Note: the PDK is modified. The flow below ran on IHP SG13G2 with a modified .lib file, in which the cells' delays, pin capacitances and power were randomly rescaled. The results are therefore not those of the original IHP SG13G2. The other PDK files (.lef, .gds, wire RC) are unchanged.

===== config.mk =====
export PLATFORM = ihp-sg13g2
export DESIGN_NAME = note_envelope
export DESIGN_NICKNAME = d
export VERILOG_FILES = /design/src/rtl/note_envelope.sv
export SDC_FILE = /design/constraint.sdc
export NUM_CORES = 1
export LEC_CHECK = 0
export ABC_AREA = 0
export BUFFER_PORTS_ARGS = -buffer_cell sg13g2_buf_2
export CORE_AREA = 18 18 176 179
export CTS_BUF_LIST = sg13g2_buf_8
export CTS_CLUSTER_SIZE = 6
export DETAILED_ROUTE_END_ITERATION = 10
export DIE_AREA = 0 0 194 197
export LIB_FILES = /design/modified/sg13g2_stdcell_typ_1p20V_25C.lib
export PLACE_DENSITY = 0.66
export SETUP_SLACK_MARGIN = 0.02
export SYNTH_ARGS = -nofsm -noshare
export SYNTH_HDL_FRONTEND = slang
export SYNTH_SLANG_ARGS = --single-unit
export TNS_END_PERCENT = 50

===== constraint.sdc =====
create_clock -name clk -period 3.8 [get_ports clk]
set_input_delay 0.38 -clock clk [delete_from_list [all_inputs] [get_ports clk]]
set_output_delay 0.38 -clock clk [all_outputs]
set_load 0.1 [all_outputs]

===== src/rtl/note_envelope.sv =====
// ADSR envelope stage for one track: detects note-on/off/retrigger on the raw
// {tuneWord, volume} packet and scales the volume by an attack/decay/sustain/release envelope.
module note_envelope #(
    parameter logic [15:0] ATTACK_STEP   = 16'h0100,
    parameter logic [15:0] DECAY_STEP    = 16'h0010,
    parameter logic [7:0]  SUSTAIN_LEVEL = 8'hC0,
    parameter logic [15:0] RELEASE_STEP  = 16'h0008
) (
    input  logic        clk,
    input  logic        reset,
    input  logic        tick,
    input  logic [23:0] inPacket,
    output logic [23:0] outPacket,
    output logic [2:0]  envState,
    output logic        active
);

    typedef enum logic [2:0] {
        ST_IDLE    = 3'd0,
        ST_ATTACK  = 3'd1,
        ST_DECAY   = 3'd2,
        ST_SUSTAIN = 3'd3,
        ST_RELEASE = 3'd4
    } env_state_t;

    env_state_t  state_q, state_d;
    logic [15:0] env_q, env_d;
    logic [15:0] held_tune_q, held_tune_d;
    logic [7:0]  held_vol_q, held_vol_d;
    logic [15:0] prev_tune_q, prev_tune_d;
    logic [23:0] out_packet_q, out_packet_d;
    logic        active_q, active_d;

    logic [15:0] in_tune;
    logic [7:0]  in_vol;
    logic        note_on;
    logic        is_event;
    logic        clear_held;
    logic [16:0] attack_sum;
    logic [16:0] decay_diff;
    logic [16:0] release_diff;
    logic [15:0] sustain_floor;
    logic [15:0] vol_product;
    logic [7:0]  shaped_vol;

    // Arithmetic is done one bit wider so carry/borrow can be used as saturation flags.
    always_comb begin
        in_tune       = inPacket[23:8];
        in_vol        = inPacket[7:0];
        note_on       = (in_tune != 16'd0) && (in_vol != 8'd0);
        attack_sum    = {1'b0, env_q} + {1'b0, ATTACK_STEP};
        decay_diff    = {1'b0, env_q} - {1'b0, DECAY_STEP};
        release_diff  = {1'b0, env_q} - {1'b0, RELEASE_STEP};
        sustain_floor = {SUSTAIN_LEVEL, 8'h00};
        vol_product   = {8'h00, env_q[15:8]} * {8'h00, held_vol_q};
        shaped_vol    = 8'((vol_product + 16'd255) >> 8);
    end

    always_comb begin
        state_d     = state_q;
        env_d       = env_q;
        held_tune_d = held_tune_q;
        held_vol_d  = held_vol_q;
        prev_tune_d = in_tune;
        is_event    = 1'b0;
        clear_held  = 1'b0;

        case (state_q)
            ST_IDLE: begin
                if (note_on) begin
                    state_d  = ST_ATTACK;
                    is_event = 1'b1;
                end
            end
            ST_ATTACK, ST_DECAY, ST_SUSTAIN: begin
                if (!note_on) begin
                    state_d  = ST_RELEASE;
                    is_event = 1'b1;
                end else if (in_tune != prev_tune_q) begin
                    state_d  = ST_ATTACK;
                    is_event = 1'b1;
                end
            end
            ST_RELEASE: begin
                if (note_on) begin
                    state_d  = ST_ATTACK;
                    is_event = 1'b1;
                end
            end
            default: state_d = ST_IDLE;
        endcase

        // An event in the same clk as a tick takes priority; env holds that cycle.
        if (!is_event && tick) begin
            case (state_q)
                ST_ATTACK: begin
                    if ((ATTACK_STEP == 16'd0) || attack_sum[16] || (attack_sum[15:0] == 16'hFFFF)) begin
                        env_d   = 16'hFFFF;
                        state_d = ST_DECAY;
                    end else begin
                        env_d = attack_sum[15:0];
                    end
                end
                ST_DECAY: begin
                    if ((DECAY_STEP == 16'd0) || decay_diff[16] || (decay_diff[15:0] <= sustain_floor)) begin
                        env_d   = sustain_floor;
                        state_d = ST_SUSTAIN;
                    end else begin
                        env_d = decay_diff[15:0];
                    end
                end
                ST_RELEASE: begin
                    if ((RELEASE_STEP == 16'd0) || release_diff[16] || (release_diff[15:0] == 16'd0)) begin
                        env_d      = 16'd0;
                        state_d    = ST_IDLE;
                        clear_held = 1'b1;
                    end else begin
                        env_d = release_diff[15:0];
                    end
                end
                default: env_d = env_q;
            endcase
        end

        // Held note freezes while the host is silent so the release tail keeps its pitch.
        if (note_on) begin
            held_tune_d = in_tune;
            held_vol_d  = in_vol;
        end else if (clear_held) begin
            held_tune_d = 16'd0;
            held_vol_d  = 8'd0;
        end

        out_packet_d = (state_q == ST_IDLE) ? 24'h0 : {held_tune_q, shaped_vol};
        active_d     = (state_d != ST_IDLE);
    end

    always_ff @(posedge clk) begin
        if (reset) begin
            state_q      <= ST_IDLE;
            env_q        <= 16'd0;
            held_tune_q  <= 16'd0;
            held_vol_q   <= 8'd0;
            prev_tune_q  <= 16'd0;
            out_packet_q <= 24'h0;
            active_q     <= 1'b0;
        end else begin
            state_q      <= state_d;
            env_q        <= env_d;
            held_tune_q  <= held_tune_d;
            held_vol_q   <= held_vol_d;
            prev_tune_q  <= prev_tune_d;
            out_packet_q <= out_packet_d;
            active_q     <= active_d;
        end
    end

    assign outPacket = out_packet_q;
    assign envState  = state_q;
    assign active    = active_q;

endmodule


===== ihp-sg13g2_excerpts/config.mk =====
# Excerpt of ihp-sg13g2/config.mk
# A value set with ?= is a default, which the design's own settings replace.
export DONT_USE_CELLS += \
sg13g2_lgcp_1 \
sg13g2_sighold \
sg13g2_slgcp_1 \
sg13g2_dfrbp_2
export IO_PLACER_V ?= Metal2
export IO_PLACER_H ?= Metal3
export CORE_MARGIN ?= 17.5
export PLACE_DENSITY ?= 0.65
export MIN_ROUTING_LAYER    ?= Metal2
export MAX_ROUTING_LAYER    ?= Metal5

===== ihp-sg13g2_excerpts/tech.lef =====
# Excerpt of ihp-sg13g2/lef/sg13g2_tech.lef
LAYER Metal2
  TYPE ROUTING ;
  DIRECTION VERTICAL ;
  PITCH 0.48 ;
  WIDTH 0.20 ;
END Metal2
LAYER Metal3
  TYPE ROUTING ;
  DIRECTION HORIZONTAL ;
  PITCH 0.42 ;
  WIDTH 0.20 ;
END Metal3
LAYER Metal4
  TYPE ROUTING ;
  DIRECTION VERTICAL ;
  PITCH 0.48 ;
  WIDTH 0.20 ;
END Metal4
LAYER Metal5
  TYPE ROUTING ;
  DIRECTION HORIZONTAL ;
  PITCH 0.42 ;
  WIDTH 0.20 ;
END Metal5
# Excerpt of ihp-sg13g2/lef/sg13g2_stdcell.lef
SITE CoreSite
  CLASS CORE ;
  SIZE 0.48 BY 3.78 ;
END CoreSite

===== ihp-sg13g2_excerpts/setRC.tcl =====
# Excerpt of ihp-sg13g2/setRC.tcl
# kohm/um and pF/um, for estimates until the routed wires are extracted.
set_layer_rc -layer Metal2 -resistance 2.53519E-03 -capacitance 1.69121E-04
set_layer_rc -layer Metal3 -resistance 1.54329E-03 -capacitance 1.82832E-04
set_layer_rc -layer Metal4 -resistance 6.31424E-04 -capacitance 1.66454E-04
set_layer_rc -layer Metal5 -resistance 6.84051E-04 -capacitance 8.57431E-05
set_wire_rc -signal -resistance 2.07259E-03 -capacitance 1.73072E-04
set_wire_rc -clock -resistance 2.48603E-03 -capacitance 1.44812E-04

===== ihp-sg13g2_excerpts/modified/cells.lib =====
/* Modified .lib (not the original IHP SG13G2 values) */
/* An excerpt, not the whole library; the values are the modified ones that the flow read. Cells:
   for some kinds of gate, the type with the most instances after synthesis of the first run. It
   also covers part of the worst setup path after synthesis of the first run. Delay tables are given
   for some arcs of that path, cut to the rows and columns near its slews and loads. Of an arc's
   conditions, only those that set its delay on the path are kept. The other tables are samples, cut
   to their first index points. Everything else is left out. */
/* /design/modified/sg13g2_stdcell_typ_1p20V_25C.lib (modified) */
library (sg13g2_stdcell_typ_1p20V_25C) {
  delay_model : table_lookup;
  capacitive_load_unit (1,pf);
  leakage_power_unit : "1pW";
  time_unit : "1ns";
  voltage_unit : "1V";
  nom_voltage : 1.2;
  power_lut_template (POWER_7x7ds1) {
    variable_1 : input_transition_time;
    variable_2 : total_output_net_capacitance;
  }
  lu_table_template (TIMING_DELAY_7x7ds1) {
    variable_1 : input_net_transition;
    variable_2 : total_output_net_capacitance;
  }
  power_lut_template (passive_POWER_7x1ds1) {
    variable_1 : input_transition_time;
  }
  cell (sg13g2_a21oi_1) {
    area : 9.072;
    cell_leakage_power : 95.0159;
    pin (Y) {
      direction : "output";
      function : "!((A1*A2)+B1)";
    }
    pin (A1) {
      direction : "input";
      capacitance : 0.00256183;
    }
    pin (A2) {
      direction : "input";
      capacitance : 0.00259207;
    }
    pin (B1) {
      direction : "input";
      capacitance : 0.00244655;
    }
  }
  cell (sg13g2_a21oi_2) {
    area : 14.5152;
    pin (Y) {
      direction : "output";
      function : "!((A1*A2)+B1)";
      timing () {
        related_pin : "A1";
        timing_sense : negative_unate;
        timing_type : combinational;
        cell_fall (TIMING_DELAY_7x7ds1) {
          index_1 ("0.0186, 0.0966, 0.174");
          index_2 ("0.001, 0.0468");
          values ( \
            "0.019852, 0.073496", \
            "0.0350481, 0.096613", \
            "0.0443659, 0.116869" \
          );
        }
      }
    }
    pin (A1) {
      direction : "input";
      capacitance : 0.00494108;
    }
    pin (A2) {
      direction : "input";
      capacitance : 0.00516824;
    }
    pin (B1) {
      direction : "input";
      capacitance : 0.00479409;
    }
  }
  cell (sg13g2_and2_1) {
    area : 9.072;
    cell_leakage_power : 130.73;
    pin (X) {
      direction : "output";
      function : "(A*B)";
      timing () {
        related_pin : "B";
        timing_sense : positive_unate;
        timing_type : combinational;
        cell_fall (TIMING_DELAY_7x7ds1) {
          index_1 ("0.0186, 0.0966");
          index_2 ("0.001, 0.0234, 0.039");
          values ( \
            "0.0350235, 0.06724, 0.0872203", \
            "0.0554986, 0.0883597, 0.108422" \
          );
        }
      }
    }
    pin (A) {
      direction : "input";
      capacitance : 0.00213575;
    }
    pin (B) {
      direction : "input";
      capacitance : 0.00213034;
    }
  }
  cell (sg13g2_buf_1) {
    area : 7.2576;
    cell_leakage_power : 79.4282;
    pin (X) {
      direction : "output";
      function : "A";
    }
    pin (A) {
      direction : "input";
      capacitance : 0.00205968;
    }
  }
  cell (sg13g2_buf_16) {
    area : 45.36;
    pin (X) {
      direction : "output";
      function : "A";
      timing () {
        related_pin : "A";
        timing_sense : positive_unate;
        timing_type : combinational;
        cell_rise (TIMING_DELAY_7x7ds1) {
          index_1 ("0.0186, 0.0966, 0.174");
          index_2 ("0.001, 0.3744, 0.624");
          values ( \
            "0.0341415, 0.0792646, 0.106142", \
            "0.0571021, 0.102953, 0.129774", \
            "0.0719959, 0.119077, 0.145778" \
          );
        }
      }
    }
    pin (A) {
      direction : "input";
      capacitance : 0.0155154;
    }
  }
  cell (sg13g2_dfrbpq_1) {
    area : 48.9888;
    cell_leakage_power : 525.831;
    pin (Q) {
      direction : "output";
      function : "IQ";
      timing () {
        related_pin : "CLK";
        timing_sense : non_unate;
        timing_type : rising_edge;
        cell_rise (TIMING_DELAY_7x7ds1) {
          index_1 ("0.0186, 0.0966");
          index_2 ("0.001, 0.0234");
          values ( \
            "0.148496, 0.210478", \
            "0.184189, 0.246717" \
          );
        }
      }
    }
    pin (CLK) {
      direction : "input";
      capacitance : 0.00279738;
      internal_power () {
        rise_power (passive_POWER_7x1ds1) {
          index_1 ("0.0186, 0.0966, 0.174");
          values ( \
            "0.0162388, 0.0156709, 0.0157097" \
          );
        }
      }
    }
    pin (D) {
      direction : "input";
      capacitance : 0.00143382;
    }
    pin (RESET_B) {
      direction : "input";
      capacitance : 0.00513753;
    }
    ff (IQ,IQN) {
      clear : "RESET_B'";
      clocked_on : "CLK";
      next_state : "D";
    }
  }
  cell (sg13g2_inv_1) {
    area : 5.4432;
    cell_leakage_power : 71.8236;
    pin (Y) {
      direction : "output";
      function : "!(A)";
      timing () {
        related_pin : "A";
        timing_sense : negative_unate;
        timing_type : combinational;
        cell_rise (TIMING_DELAY_7x7ds1) {
          index_1 ("0.0186, 0.0966, 0.174");
          index_2 ("0.001, 0.0234, 0.039");
          values ( \
            "0.0187139, 0.0772562, 0.116605", \
            "0.0362484, 0.115915, 0.156831", \
            "0.045008, 0.146537, 0.192226" \
          );
        }
      }
    }
    pin (A) {
      direction : "input";
      capacitance : 0.00240866;
    }
  }
  cell (sg13g2_mux2_1) {
    area : 18.144;
    cell_leakage_power : 187.218;
    pin (X) {
      direction : "output";
      function : "(!S*A0)+(S*A1)";
    }
    pin (A0) {
      direction : "input";
      capacitance : 0.00258591;
    }
    pin (A1) {
      direction : "input";
      capacitance : 0.00268269;
    }
    pin (S) {
      direction : "input";
      capacitance : 0.00469679;
    }
  }
  cell (sg13g2_mux2_2) {
    area : 19.9584;
    pin (X) {
      direction : "output";
      function : "(!S*A0)+(S*A1)";
      timing () {
        related_pin : "S";
        timing_sense : negative_unate;
        timing_type : combinational;
        when : "(A0 * !A1)";
        cell_fall (TIMING_DELAY_7x7ds1) {
          index_1 ("0.0186, 0.0966, 0.174");
          index_2 ("0.001, 0.0468");
          values ( \
            "0.129568, 0.193229", \
            "0.156587, 0.220452", \
            "0.173845, 0.237554" \
          );
        }
      }
    }
    pin (A0) {
      direction : "input";
      capacitance : 0.00257803;
    }
    pin (A1) {
      direction : "input";
      capacitance : 0.002674;
    }
    pin (S) {
      direction : "input";
      capacitance : 0.00468923;
    }
  }
  cell (sg13g2_nand2_1) {
    area : 7.2576;
    cell_leakage_power : 69.0588;
    pin (Y) {
      direction : "output";
      function : "!(A*B)";
      internal_power () {
        related_pin : "B";
        rise_power (POWER_7x7ds1) {
          index_1 ("0.0186, 0.0966, 0.174");
          index_2 ("0.001, 0.0234, 0.039");
          values ( \
            "0.00345267, 0.00371381, 0.00367013", \
            "0.00318265, 0.00347287, 0.00348206", \
            "0.00338857, 0.00336371, 0.0034294" \
          );
        }
      }
    }
    pin (A) {
      direction : "input";
      capacitance : 0.00230874;
    }
    pin (B) {
      direction : "input";
      capacitance : 0.0023825;
    }
  }
  cell (sg13g2_nand2_2) {
    area : 10.8864;
    pin (Y) {
      direction : "output";
      function : "!(A*B)";
      timing () {
        related_pin : "B";
        timing_sense : negative_unate;
        timing_type : combinational;
        cell_fall (TIMING_DELAY_7x7ds1) {
          index_1 ("0.0186, 0.0966, 0.174");
          index_2 ("0.001, 0.0468");
          values ( \
            "0.0264964, 0.105216", \
            "0.0453108, 0.134421", \
            "0.0558738, 0.159345" \
          );
        }
      }
    }
    pin (A) {
      direction : "input";
      capacitance : 0.0044733;
    }
    pin (B) {
      direction : "input";
      capacitance : 0.0045705;
    }
  }
  cell (sg13g2_nor2_1) {
    area : 7.2576;
    cell_leakage_power : 48.9249;
    pin (Y) {
      direction : "output";
      function : "!(A+B)";
    }
    pin (A) {
      direction : "input";
      capacitance : 0.00249336;
    }
    pin (B) {
      direction : "input";
      capacitance : 0.00239363;
    }
  }
  cell (sg13g2_nor2_2) {
    area : 10.8864;
    pin (Y) {
      direction : "output";
      function : "!(A+B)";
      timing () {
        related_pin : "A";
        timing_sense : negative_unate;
        timing_type : combinational;
        cell_fall (TIMING_DELAY_7x7ds1) {
          index_1 ("0.0966, 0.174");
          index_2 ("0.001, 0.0234");
          values ( \
            "0.0391119, 0.0735728", \
            "0.0504711, 0.0958304" \
          );
        }
      }
    }
    pin (A) {
      direction : "input";
      capacitance : 0.00475872;
    }
    pin (B) {
      direction : "input";
      capacitance : 0.00459554;
    }
  }
  cell (sg13g2_o21ai_1) {
    area : 9.072;
    cell_leakage_power : 120.308;
    pin (Y) {
      direction : "output";
      function : "!((A1+A2)*B1)";
      timing () {
        related_pin : "A1";
        timing_sense : negative_unate;
        timing_type : combinational;
        cell_rise (TIMING_DELAY_7x7ds1) {
          index_1 ("0.0186, 0.0966, 0.174");
          index_2 ("0.001, 0.0234, 0.039");
          values ( \
            "0.0374312, 0.125231, 0.185351", \
            "0.053395, 0.143378, 0.203656", \
            "0.063775, 0.158908, 0.219407" \
          );
        }
      }
    }
    pin (A1) {
      direction : "input";
      capacitance : 0.00269724;
    }
    pin (A2) {
      direction : "input";
      capacitance : 0.00267248;
    }
    pin (B1) {
      direction : "input";
      capacitance : 0.0025677;
    }
  }
  cell (sg13g2_or2_1) {
    area : 9.072;
    cell_leakage_power : 106.852;
    pin (X) {
      direction : "output";
      function : "(A+B)";
    }
    pin (A) {
      direction : "input";
      capacitance : 0.00185156;
    }
    pin (B) {
      direction : "input";
      capacitance : 0.00172284;
    }
  }
  cell (sg13g2_or3_1) {
    area : 12.7008;
    pin (X) {
      direction : "output";
      function : "(A+B+C)";
      timing () {
        related_pin : "B";
        timing_sense : positive_unate;
        timing_type : combinational;
        cell_fall (TIMING_DELAY_7x7ds1) {
          index_1 ("0.0186, 0.0966, 0.174");
          index_2 ("0.001, 0.0234");
          values ( \
            "0.0755831, 0.119825", \
            "0.0922005, 0.136601", \
            "0.10453, 0.149864" \
          );
        }
      }
    }
    pin (A) {
      direction : "input";
      capacitance : 0.00194567;
    }
    pin (B) {
      direction : "input";
      capacitance : 0.00189572;
    }
    pin (C) {
      direction : "input";
      capacitance : 0.00180231;
    }
  }
  cell (sg13g2_tiehi) {
    area : 7.2576;
    cell_leakage_power : 43.5496;
    pin (L_HI) {
      direction : "output";
      function : "1";
    }
  }
  cell (sg13g2_xnor2_1) {
    area : 14.5152;
    cell_leakage_power : 161.657;
    pin (Y) {
      direction : "output";
      function : "!(A^B)";
      timing () {
        related_pin : "A";
        timing_sense : non_unate;
        timing_type : combinational;
        cell_rise (TIMING_DELAY_7x7ds1) {
          index_1 ("0.0186, 0.0966");
          index_2 ("0.001, 0.0234");
          values ( \
            "0.0353575, 0.12117", \
            "0.0532596, 0.142079" \
          );
        }
      }
      internal_power () {
        related_pin : "B";
        rise_power (POWER_7x7ds1) {
          index_1 ("0.0186, 0.0966, 0.174");
          index_2 ("0.001, 0.0234");
          values ( \
            "0.0134434, 0.0133875", \
            "0.0128735, 0.01314", \
            "0.012883, 0.0131635" \
          );
        }
      }
    }
    pin (A) {
      direction : "input";
      capacitance : 0.00494718;
    }
    pin (B) {
      direction : "input";
      capacitance : 0.00447771;
    }
  }
}

Results with the modified .lib:
# [After elaboration in Yosys (flattened, before gate mapping)]
# Cells that the tools add are included.
[word_totals] output_inout_bits=28 regBits=84 elab_cells=60 in_bits=27
[classes] add_sub_neg=4 mul=1 n_eq_ne=6 n_lt_le_gt_ge=1 n_reduce_logical=17 n_mux=24
[ops] cell="2-to-1 mux 16 bit" n=5
[ops] cell="case mux 16 bit (3 select lines)" n=1
[ops] cell="2-to-1 mux 3 bit" n=7
[ops] cell="adder 16 x 9 -> 17 bit, second input constant" n=1
[ops] cell="subtractor 16 x 4 -> 17 bit, second input constant" n=1
[ops] cell="subtractor 16 x 5 -> 17 bit, second input constant" n=1
[ops] cell="adder 16 x 8 -> 16 bit, second input constant" n=1
[ops] cell="== test 16 bit, second input constant" n=1
[ops] cell="less-or-equal comparator 16 bit, second input constant" n=1
[ops] cell="logical NOT 16 bit" n=1
[ops] cell="multiplier 8 x 8 -> 16 bit" n=1
[ops] cell="2-to-1 mux 8 bit" n=2
[ops] cell="!= test 16 bit" n=1
[ops] cell="nonzero test 16 bit" n=1
[ops] cell="case mux 3 bit (3 select lines)" n=1
[ops] cell="nonzero test 8 bit" n=1
[ops] cell="== test 3 x 2 -> 1 bit, second input constant" n=2
[ops] cell="2-to-1 mux 1 bit" n=6
[ops] cell="case mux 3 bit (2 select lines)" n=1
[ops] cell="nonzero test 3 bit" n=2
[ops] cell="OR reduction 2 bit" n=2
[ops] cell="== test 3 x 1 -> 1 bit, second input constant" n=1
[ops] cell="== test 3 bit, second input constant" n=1
[ops] cell="logical NOT 3 bit" n=1
[ops] cell="other kinds (7)" n=10

# [Logic depth before layout (Yosys ltp)]
# Gate-level depths: netlist of the first run.
[depth] word_depth=9 mapped_depth=18 ltp_nobuf=14

# [Worst setup path after synthesis of the first run]
# No wires, ideal clock.
[synth_path] path_type="reg-to-reg" from="register env_q[9]" to="register out_packet_q[4], in the netlist outPacket[4]" synth_period_minus_slack_ns=1.402 setup_ns=0.114 path_slack_ns=2.398 path_stages_with_launch=15 n_path_buf=1 t_required_ns=3.686 arrival_time_ns=1.288 path_cell_list="dfrbpq_1 buf_16 nand2_2 xnor2_1 mux2_2 nor3_2 nor3_2 or3_1 and2_1 xnor2_1 a21oi_2 a221oi_1 nor2_2 a21oi_2 mux2_1"
[synth_via] elab_chain_cells=2
[synth_rtl] item="from (decl)" line="27" text="logic [15:0] env_q, env_d;"
[synth_rtl] item="from (signal assigned)" line="149" text="env_q <= env_d;"
[synth_rtl] item="multiplier 8 x 8 -> 16 bit" line="55" text="vol_product = {8'h00, env_q[15:8]} * {8'h00, held_vol_q};"
[synth_rtl] item="adder 16 x 8 -> 16 bit" line="56" text="shaped_vol = 8'((vol_product + 16'd255) >> 8);"
[synth_rtl] item="to (signal assigned)" line="153" text="out_packet_q <= out_packet_d;"
[synth_rtl] item="to (decl)" line="31" text="logic [23:0] out_packet_q, out_packet_d;"
# No other way between the ends.
# A chain may end at the register's enable or synchronous reset.

# [Worst setup path in the final report of the first run]
[layout_path] from="register env_q[11]" to="register out_packet_q[4], in the netlist outPacket[4]"
# Same word-level chain as after synthesis.

# [The excerpt's cells in the synthesized netlist of the first run]
[synth_cell_usage] cell="nand2_1" n=106 area_um2=769.3
[synth_cell_usage] cell="dfrbpq_1" n=82 area_um2=4017.1
[synth_cell_usage] cell="o21ai_1" n=80 area_um2=725.8
[synth_cell_usage] cell="nor2_1" n=78 area_um2=566.1
[synth_cell_usage] cell="xnor2_1" n=77 area_um2=1117.7
[synth_cell_usage] cell="a21oi_1" n=63 area_um2=571.5
[synth_cell_usage] cell="inv_1" n=48 area_um2=261.3
[synth_cell_usage] cell="buf_1" n=47 area_um2=341.1
[synth_cell_usage] cell="and2_1" n=46 area_um2=417.3
[synth_cell_usage] cell="or2_1" n=15 area_um2=136.1
[synth_cell_usage] cell="mux2_1" n=9 area_um2=163.3
[synth_cell_usage] cell="or3_1" n=8 area_um2=101.6
[synth_cell_usage] cell="nand2_2" n=5 area_um2=54.4
[synth_cell_usage] cell="a21oi_2" n=2 area_um2=29.0
[synth_cell_usage] cell="buf_16" n=1 area_um2=45.4
[synth_cell_usage] cell="mux2_2" n=1 area_um2=20.0
[synth_cell_usage] cell="nor2_2" n=1 area_um2=10.9
[synth_cell_usage] cell="tiehi" n=1 area_um2=7.3
[synth_cell_usage] cell="types not in the excerpt (17)" n=257 area_um2=2846.7
[synth_cell_usage] cell="all cells" n=927 area_um2=12201.8

# [Slew, load and delay along the worst setup path after synthesis of the first run]
# No wires, ideal clock.
[synth_path_start] path_type="reg-to-reg" launch_clk_at_ns=0.0000
[synth_arcs] cell="dfrbpq_1" arc="CLK->Q" edge_in_out="rise->rise" input_slew_ns=0.0000 load_cap_pF=0.0158 arc_delay_ns=0.1808 t_out_ns=0.1808
[synth_arcs] cell="buf_16" arc="A->X" edge_in_out="rise->rise" input_slew_ns=0.0702 load_cap_pF=0.0231 arc_delay_ns=0.0520 t_out_ns=0.2328
[synth_arcs] cell="nand2_2" arc="B->Y" edge_in_out="rise->fall" input_slew_ns=0.0135 load_cap_pF=0.0099 arc_delay_ns=0.0404 t_out_ns=0.2732
[synth_arcs] cell="xnor2_1" arc="A->Y" edge_in_out="fall->rise" input_slew_ns=0.0325 load_cap_pF=0.0190 arc_delay_ns=0.1078 t_out_ns=0.3809
[synth_arcs] cell="mux2_2" arc="S->X" edge_in_out="rise->fall" input_slew_ns=0.1206 load_cap_pF=0.0097 arc_delay_ns=0.1741 t_out_ns=0.5550
[synth_arcs] cell="nor3_2" arc="B->Y" edge_in_out="fall->rise" input_slew_ns=0.0378 load_cap_pF=0.0099 arc_delay_ns=0.0885 t_out_ns=0.6435
[synth_arcs] cell="nor3_2" arc="A->Y" edge_in_out="rise->fall" input_slew_ns=0.0798 load_cap_pF=0.0045 arc_delay_ns=0.0442 t_out_ns=0.6877
[synth_arcs] cell="or3_1" arc="B->X" edge_in_out="fall->fall" input_slew_ns=0.0276 load_cap_pF=0.0070 arc_delay_ns=0.0893 t_out_ns=0.7770
[synth_arcs] cell="and2_1" arc="B->X" edge_in_out="fall->fall" input_slew_ns=0.0273 load_cap_pF=0.0049 arc_delay_ns=0.0430 t_out_ns=0.8200
[synth_arcs] cell="xnor2_1" arc="A->Y" edge_in_out="fall->rise" input_slew_ns=0.0154 load_cap_pF=0.0223 arc_delay_ns=0.1162 t_out_ns=0.9361
[synth_arcs] cell="a21oi_2" arc="A1->Y" edge_in_out="rise->fall" input_slew_ns=0.1376 load_cap_pF=0.0025 arc_delay_ns=0.0422 t_out_ns=0.9783
[synth_arcs] cell="a221oi_1" arc="B2->Y" edge_in_out="fall->rise" input_slew_ns=0.0266 load_cap_pF=0.0103 arc_delay_ns=0.1061 t_out_ns=1.0844
[synth_arcs] cell="nor2_2" arc="A->Y" edge_in_out="rise->fall" input_slew_ns=0.1078 load_cap_pF=0.0099 arc_delay_ns=0.0551 t_out_ns=1.1395
[synth_arcs] cell="a21oi_2" arc="A1->Y" edge_in_out="fall->rise" input_slew_ns=0.0349 load_cap_pF=0.0047 arc_delay_ns=0.0325 t_out_ns=1.1720
[synth_arcs] cell="mux2_1" arc="S->X" edge_in_out="rise->fall" input_slew_ns=0.0265 load_cap_pF=0.0014 arc_delay_ns=0.1161 t_out_ns=1.2881
[synth_capture] arrival_time_ns=1.2881 t_required_ns=3.6864 path_slack_ns=2.3984

Results with the modified .lib:
==> reports/metrics.yaml, run 1 <==
detailed_routing:
  dr.first_iter.drc_count: 240
  dr.pass1.iters: 4
  wl_per_cell_um: 21.2
  route.detailed.drc: 0
  routed_wirelength_um: 22900
  ant_nets: 0
  vias: 6283
  vias_per_cell: 5.81
critical_path:
  r2r_setup_slack_ns: 2.10
  cp.arrival_ns: 1.71
  crit_type: "flop to flop"
  start_kind: "flop"
  path_max_fanout: 8
  crit_required_ns: 3.81
  cp-end-kind: "flop"
timing:
  max-slew-margin-rel_pct: 88.4
  clock_skew_ns: 0.00688
  slew_viol_final: 0
  max_freq_mhz: 590
  drv_fanout: 1
  fin_tns_setup_ns: 0
  tightestPinTransition_ns: 0.290
  final-hold-violation-count: 0
  grt_setup_unrepaired: "no"
  finalSetupViolations: 0
  period_share_pct: 44.6
  finalCriticalPeriod_ns: 1.70
status:
  violations: "fanout limit"
  run_status: "finished with violations"
floorplan:
  core_mm2: 0.0250
  ios: 55
  die_h_um: 197
  die_area_mm2: 0.0382
  num_tap_cells: 0
  initial_core_util_pct: 48.8
  fp.dieW_um: 194
  core.rowCount: 42
pwr:
  cellLeakagePower_nw: 591
  irDropWorstVdd_v: 0.00358
  powerDensity_mw_per_mm2: 203
placement:
  port-buffer-count: 54
  dpl.hpwl_um: 18500
  place.gp.congestion: 0.482
clocking:
  cts_tree: "built"
  numCtsBuffers: 17
  ctsHoldBuffers: 0
  cts.sinks: 82
  htreeDepth: 4
  cts_setup_buffers: 0
  clk_pin_slew_worst_paths_ns: 0.02
  ctsLongestPathBuffers: 2
  clock_latency_ns: 0.13
  cts-root-buf: "buf_8"
  cts_resized: 0
synthesis:
  seq_area_frac_synth_pct: 32.9
  ys_warn_count: 1
  synth_area_leaders: "dfrbpq_1 33%, xnor2_1 9.2%, nand2_1 6.3%"
  yosys.cell_count.top_type: "nand2_1"
  netlist.area_leader.share_pct: 32.9
  syn_inst: 927
  yosysTopAreaCell: "dfrbpq_1"
  avgSynthCellArea_um2: 13.2
  synth_top_flop_cell: "dfrbpq_1"
  ys_seq_elements: 82
  syn_area_mm2: 0.0122
  synth_commonest_cells: "106 x nand2_1, 82 x dfrbpq_1, 80 x o21ai_1, 78 x nor2_1, 77 x xnor2_1"
  yosysUniqueCellTypes: 35
layout:
  antenna-diode-count: 0
  fillers: 1513
  fin_nets: 1096
  drive_gt1_share_pct: 7.77
  post-route-util_pct: 54.1
  syn_to_final_growth_pct: 10.8
grt:
  grt_max_degree: 17
  grt_overflow: 0
  grt_usage_pct: 8.21
  grt_pass1_vias: 6332
  grt_antenna_before_repair: 0
  grt_pass1_wl_um: 37800
flow_run:
  cap_viol_max_count: 0
hold_path:
  hp-class: "flop to flop"
[layer usage]
layer	GRT usage, %	wire length, µm	vias up
Metal1	-	-	3410
Metal2	21.2	12900	2773
Metal4	0	529	0
Metal5	0	0	-
Metal3	12.4	9470	100
[sequential cells by signal, summed over array words and instances, names as in the netlist]
name and count:
prev_tune_q 16, active 1, outPacket 24, envState 3, held_tune_q 16, env_q 14
held_vol_q 8
[power by group]
| part | internal (W) | switching, W |
|---|---|---|
| logic | 0.0000853 | 0.000105 |
| clock network | 0.000539 | 0.000234 |
| registers | 0.00177 | 0.0000103 |
[through the flow]
stage	worst slack [ns]	total power [W]	std cells	cell area, µm²	hold slack [ns]
2_1_floorplan	2.40	0.00193	1008	12800	0.214
3_3_place_gp	2.13	0.00197	1050	13000	0.217
3_5_place_dp	2.10	0.00197	1050	13000	0.218
4_1_cts	2.10	0.00275	1081	13500	0.223
5_1_grt	1.94	0.00281	1081	13500	0.230
6_report	2.10	0.00274	1081	13500	0.224
[placed cells by master, fill, tap and decap left out, types with 8 or more instances in the layout]
master / instances
a21o_1: 16
a21oi_1: 63
a221oi_1: 15
a22oi_1: 50
and2_1: 46
buf_1: 62
buf_2: 54
buf_8: 17
dfrbpq_1: 82
inv_1: 62
mux2_1: 9
nand2_1: 106
nand2b_1: 25
nand3_1: 23
nand4_1: 18
nor2_1: 78
nor2b_1: 25
nor3_1: 13
nor4_1: 13
o21ai_1: 80
or2_1: 15
or3_1: 8
tiehi: 82
xnor2_1: 77
xor2_1: 19
[final cells by class]
class / count / area, µm² / share of cell area [%]
clock buffers: 17 / 401 / 2.97
clock inverters: 14 / 76.2 / 0.564
inverters: 48 / 261 / 1.93
multi-input cells: 722 / 7230 / 53.5
flip-flops and latches: 82 / 4020 / 29.7
tie cells: 82 / 595 / 4.40
repair buffers: 116 / 940 / 6.95
[final timing paths]
| kind | startpoint | endpoint | cells after the start |
|---|---|---|---|
| min | held_tune_q[13] | outPacket[21] | 1 |
| max reg2reg | env_q[11] | outPacket[4] | 14 |
| min reg2reg | held_tune_q[13] | outPacket[21] | 1 |
| max | env_q[11] | outPacket[4] | 14 |
[worst max-delay path: stages, from the launching register on]
cell	delay [ns]
dfrbpq_1	0.23
buf_1	0.10
nand2_1	0.08
xnor2_1	0.13
mux2_2	0.18
nor3_2	0.10
nor3_2	0.05
o21ai_1	0.08
and2_1	0.06
xnor2_1	0.14
a21oi_2	0.05
a221oi_1	0.15
nor2_2	0.07
a21oi_2	0.04
mux2_1	0.12
[kinds of logic (layout without fill, tap and decap cells)]
kind of cell / Yosys count / in the layout / share of synthesized area, %
other cells: 1 / 82 / 0.0595
simple gates: 390 / 390 / 27.5
compound gates: 226 / 226 / 18.8
buf+inv: 122 / 195 / 7.79
flops: 82 / 82 / 32.9
mux: 10 / 10 / 1.50
xor+xnor: 96 / 96 / 11.4
Note: power is estimated with default switching activity, not from simulation.
==> run 2: changes to the inputs <==
Settings changed: ABC_AREA 0 to 1, CORE_AREA 18 18 176 179 to 18 18 175 178, DIE_AREA 0 0 194 197 to 0 0 193 196, PLACE_DENSITY 0.66 to 0.69.
Clock period 3.8 ns to 1.4 ns, I/O delays scaled along.
Results with the modified .lib:
==> run 2 against run 1 <==
Compared with the run above: worst hold slack got worse by 0.097 ns; cell count is 13% higher; largest power group unchanged; routed wire length is 3.0% higher; via count rose by 6.0%; clock skew about the same; largest cell class unchanged; count of clock-buffer cells in the layout unchanged; the run ends with fanout limit, setup timing unresolved.
==> reports/metrics.yaml, run 2 <==
floorplan:
  die_h_um: 196
  initial_core_util_pct: 48.5
  core_mm2: 0.0248
  fp.dieW_um: 193
  ios: 55
  num_tap_cells: 0
  core.rowCount: 42
  die_area_mm2: 0.0378
pwr:
  cellLeakagePower_nw: 538
  irDropWorstVdd_v: 0.0725
  powerDensity_mw_per_mm2: 523
synthesis:
  yosysTopAreaCell: "dfrbpq_1"
  syn_inst: 932
  ys_seq_elements: 82
  syn_area_mm2: 0.0121
  synth_area_leaders: "dfrbpq_1 33%, xnor2_1 10%, nor2_1 7.2%"
  synth_commonest_cells: "119 x nor2_1, 117 x nand2_1, 95 x inv_1, 86 x a21oi_1, 83 x xnor2_1"
  yosysUniqueCellTypes: 34
  yosys.cell_count.top_type: "nor2_1"
  seq_area_frac_synth_pct: 33.3
  netlist.area_leader.share_pct: 33.3
  avgSynthCellArea_um2: 12.9
  synth_top_flop_cell: "dfrbpq_1"
  ys_warn_count: 1
hold_path:
  hp-class: "input port to flop"
  min_path_cells: 2
timing:
  tightestPinTransition_ns: 0.287
  fin_ws_ns: -0.00914
  slew_viol_final: 0
  clock_skew_ns: 0.00721
  period_share_pct: 101
  finalCriticalPeriod_ns: 1.41
  max_freq_mhz: 710
  grt_setup_unrepaired: "yes"
  max-slew-margin-rel_pct: 88.6
  final-hold-violation-count: 0
  finalSetupViolations: 2
  drv_fanout: 1
layout:
  antenna-diode-count: 0
  fin_nets: 1235
  fillers: 1449
  layout.area.seq_mm2: 0.00404
  final_cell_mix: "125 x buf_1, 105 x inv_1, 102 x nor2_1"
  drive_gt1_share_pct: 19.3
  multi_input_area_mm2: 0.00705
  post-route-util_pct: 59.4
  syn_to_final_growth_pct: 22.5
  final_common_cell: "buf_1"
  largest_reg_flops: 24
detailed_routing:
  vias_per_cell: 5.46
  dr.pass1.iters: 4
  ant_nets: 0
  dr.first_iter.drc_count: 317
  vias: 6661
  route.detailed.drc: 0
  wl_per_cell_um: 19.4
  routed_wirelength_um: 23600
clocking:
  cts_tree: "built"
  cts.sinks: 82
  ctsLongestPathBuffers: 2
  clock_latency_ns: 0.13
  htreeDepth: 4
  clk_pin_slew_worst_paths_ns: 0.02
  numCtsBuffers: 17
  ctsHoldBuffers: 0
  cts-root-buf: "buf_8"
grt:
  grt_pass1_vias: 6565
  grt_antenna_before_repair: 0
  grt_overflow: 0
  grt_pass1_wl_um: 37600
  grt_usage_pct: 8.29
  grt_max_degree: 17
critical_path:
  crit_required_ns: 1.42
  path_max_fanout: 5
  cp_common_cell: "xnor2_1"
  cp.arrival_ns: 1.43
  reg2regPathDepth: 19
  cp-end-kind: "flop"
  crit_type: "flop to flop"
  critPathMaxStageDelay_ns: 0.19
  slowest_stage: "dfrbpq_2"
  crit_chain: "buf_1 -> nand2_1 -> xor2_1 -> xor2_1 -> inv_1 -> xnor2_1 -> xnor2_1 -> xor2_1 -> xnor2_1 -> buf_1 -> xnor2_1 -> nand2b_1 -> nand2_1 -> a21oi_2 -> o21ai_1 -> o21ai_1 -> a21oi_1 -> nand2_1 -> a21oi_2"
  start_kind: "flop"
flow_run:
  cap_viol_max_count: 0
status:
  violations: "fanout limit, setup timing"
  run_status: "finished with violations"
placement:
  dpl.hpwl_um: 18900
  port-buffer-count: 54
  dp_worst_setup_slack_ns: -0.0523
  place.gp.congestion: 0.506
-- run 2: metrics by stage --
| stage | setup TNS [ns] | hold slack, ns | power [W] | cells | instance area [µm²] |
|---|---|---|---|---|---|
| 2_1_floorplan | 0 | 0.204 | 0.00540 | 1013 | 12600 |
| 3_3_place_gp | -0.0390 | 0.237 | 0.00557 | 1162 | 13600 |
| 3_5_place_dp | -0.152 | 0.238 | 0.00558 | 1162 | 13600 |
| 4_1_cts | 0 | 0.114 | 0.00770 | 1194 | 14200 |
| 5_1_grt | -2.05 | 0.103 | 0.00791 | 1220 | 14800 |
| 6_report | -0.0158 | 0.128 | 0.00772 | 1220 | 14800 |
-- run 2: critical path, delay by kind of cell, from the launching register on --
family | cells | cell delay, ns
AO/OA/AOI/OAI | 5 | 0.18
buffers and inverters | 3 | 0.18
AND/OR/NAND/NOR | 4 | 0.22
flip-flops | 1 | 0.19
XOR/XNOR | 7 | 0.53
-- run 2: worst paths after layout --
path	start	to	slack, ns
hold reg to reg	held_tune_q[5]	outPacket[13]	0.24
setup reg to reg	held_vol_q[4]	outPacket[6]	-0.009
hold / removal	inPacket[10]	prev_tune_q[2]	0.13
setup / recovery	held_vol_q[4]	outPacket[6]	-0.009
-- run 2: cells by family (layout without fill, tap and decap cells) --
family	Yosys count	count (layout)	synth area share [%]
AND/OR/NAND/NOR	381	381	26.1
AO/OA/AOI/OAI	226	226	18.8
buffers and inverters	145	352	10.0
XOR/XNOR	97	97	11.7
flip-flops	82	82	33.3
other	1	82	0.0602
-- run 2: what timing repair did --
action	CTS	global route
gates resized for setup	16	79
pin swaps	6	48
setup buffers	1	26
endpoints found under the setup margin	6	45
-- run 2: report_power, final --
part / switching (W) / internal (W)
Sequential: 0.0000307 / 0.00482
Combinational: 0.000392 / 0.000390
Clock: 0.000628 / 0.00146
-- run 2: layout make-up --
| class | instances | area share [%] |
|---|---|---|
| clock buffers | 17 | 2.72 |
| repair buffers | 214 | 13.4 |
| flip-flops and latches | 82 | 27.4 |
| clock inverters | 14 | 0.516 |
| inverters | 107 | 4.24 |
| tie cells | 82 | 4.03 |
| multi-input cells | 704 | 47.8 |
-- run 2: routing by layer --
layer / wire (µm) / share of wire (%) / vias to the layer above / global-route usage (%)
Metal4: 770 / 3.3 / 2 / 0.127
Metal2: 12900 / 55 / 2932 / 20.4
Metal1: - / - / 3589 / -
Metal5: 20 / 0.085 / - / 0
Metal3: 9890 / 42 / 138 / 13.3
==> run 3: changes to the inputs <==
Settings changed: CORE_AREA 18 18 175 178 to 18 18 165 168, DIE_AREA 0 0 193 196 to 0 0 183 186, PLACE_DENSITY 0.69 to 0.77.
Results with the modified .lib:
==> run 3 against run 2 <==
Compared with the run above: the flow still finishes with violations (fanout limit, setup timing); critical path depth grew 10; cell count up 7.2%; sequential share of layout area down 1.1 points; global-route usage grew 1.3 points; combinational power up 4.2%; total power increased by 0.62%; clock power barely moved; first-iteration DRC count up 78%; final area increased by 4.3%; routed wire length is 9.0% higher; die area shrank 10%; clock skew shrank 0.0029 ns; critical endpoint is now env_q[6].
==> reports/metrics.yaml, run 3 (synthesis gave the netlist of run 2 again) <==
status:
  run_status: "finished with violations"
  violations: "fanout limit, setup timing"
layout:
  fin_nets: 1323
  multi_input_area_mm2: 0.00713
  largest_reg_flops: 24
  syn_to_final_growth_pct: 27.7
  layout.area.seq_mm2: 0.00404
  drive_gt1_share_pct: 19.0
  antenna-diode-count: 0
  final_area_mm2: 0.0154
  final_common_cell: "buf_1"
  final_cell_mix: "218 x buf_1, 106 x inv_1, 98 x nor2_1"
  fillers: 1082
critical_path:
  cp.arrival_ns: 1.48
  start_kind: "flop"
  slowest_stage: "dfrbpq_1"
  critPathMaxStageDelay_ns: 0.16
  crit_required_ns: 1.41
  cp_common_cell: "buf_1"
  crit_type: "flop to flop"
  path_max_fanout: 4
  cp-end-kind: "flop"
clocking:
  clock_latency_ns: 0.13
  cts-root-buf: "buf_8"
  cts.sinks: 82
  cts_tree: "built"
  clk_pin_slew_worst_paths_ns: 0.02
  htreeDepth: 4
  ctsHoldBuffers: 0
  numCtsBuffers: 17
  ctsLongestPathBuffers: 2
timing:
  final-hold-violation-count: 0
  clock_skew_ns: 0.00428
  drv_fanout: 1
  tightestPinTransition_ns: 0.223
  fin_ws_ns: -0.0687
  max-slew-margin-rel_pct: 91.1
  finalSetupViolations: 8
  max_freq_mhz: 681
  grt_setup_unrepaired: "yes"
  period_share_pct: 105
  slew_viol_final: 0
  finalCriticalPeriod_ns: 1.47
  fin_tns_setup_ns: -0.338
grt:
  grt_antenna_before_repair: 0
  grt_overflow: 0
  grt_usage_pct: 9.60
  grt_pass1_wl_um: 38900
  grt_max_degree: 17
  grt_pass1_vias: 6544
floorplan:
  ios: 55
  initial_core_util_pct: 55.9
  core.rowCount: 39
  num_tap_cells: 0
  die_h_um: 186
  fp.dieW_um: 183
  core_mm2: 0.0216
  die_area_mm2: 0.0340
detailed_routing:
  dr.pass1.iters: 6
  wl_metal3_um: 9980
  wl_metal4_um: 1700
  ant_nets: 0
  vias: 7214
  vias_per_cell: 5.52
  routed_wirelength_um: 25700
  dr.first_iter.drc_count: 565
  top_layer: "Metal5"
  route.detailed.drc: 0
  wl_per_cell_um: 19.7
  wl_metal2_um: 14000
pwr:
  cellLeakagePower_nw: 372
  powerDensity_mw_per_mm2: 505
  irDropWorstVdd_v: 0.00605
placement:
  place.gp.congestion: 0.531
  port-buffer-count: 54
  place_area_mm2: 0.0135
  dpl.hpwl_um: 18700
hold_path:
  hp-class: "input port to flop"
flow_run:
  cap_viol_max_count: 0
==> run 3: power by group <==
part	total [W]	switching (W)	internal, W
sequential	0.00485	0.0000299	0.00482
clock	0.00210	0.000642	0.00146
combinational	0.000816	0.000410	0.000406
==> run 3: cell type report <==
class | instances | area share (%)
timing repair buffer | 302 | 16.4
inverter | 107 | 4.10
sequential | 82 | 26.3
tie | 82 | 3.86
clock buffer | 17 | 2.60
multi-input combinational | 704 | 46.3
clock inverter | 14 | 0.495
==> run 3: stage by stage <==
stage / hold slack [ns] / utilization, % / cells / total power (W) / worst slack, ns
after floorplan: 0.204 / - / 1013 / 0.00540 / 0.0325
after global placement: 0.236 / 62.5 / 1144 / 0.00554 / -0.00783
after detailed placement: 0.238 / 62.5 / 1144 / 0.00556 / -0.0724
after CTS: 0.116 / 66.7 / 1219 / 0.00771 / 0.00422
after global routing: 0.117 / 71.3 / 1308 / 0.00796 / -0.182
final: 0.130 / 71.3 / 1308 / 0.00777 / -0.0687
==> run 3: worst max-delay path, delay by kind of cell, from the launching register on <==
kind	cells	cell delay (ns)
AOI/OAI and AO/OA	2	0.10
and+or+nand+nor	3	0.16
buffers and inverters	24	0.95
DFF	1	0.16
==> run 3: metal layers <==
metal	vias up	track usage [%]
Metal3	303	13.7
Metal2	3142	25.9
Metal5	-	0
Metal1	3767	-
Metal4	2	0.377
==> run 3: final timing paths <==
kind              slack (ns)              to           start  cells past startpoint
hold / removal          0.13  prev_tune_q[2]    inPacket[10]                      2
hold reg to reg         0.24   outPacket[13]  held_tune_q[5]                      1
setup / recovery       -0.07        env_q[6]        env_q[5]                     29
setup reg to reg       -0.07        env_q[6]        env_q[5]                     29
==> run 3: what timing repair did <==
action / 4_1_cts / 5_1_grt
pin swaps: 26 / 69
gates resized for setup: 27 / 84
setup buffers: 44 / 92
setup endpoints to repair: 11 / 44
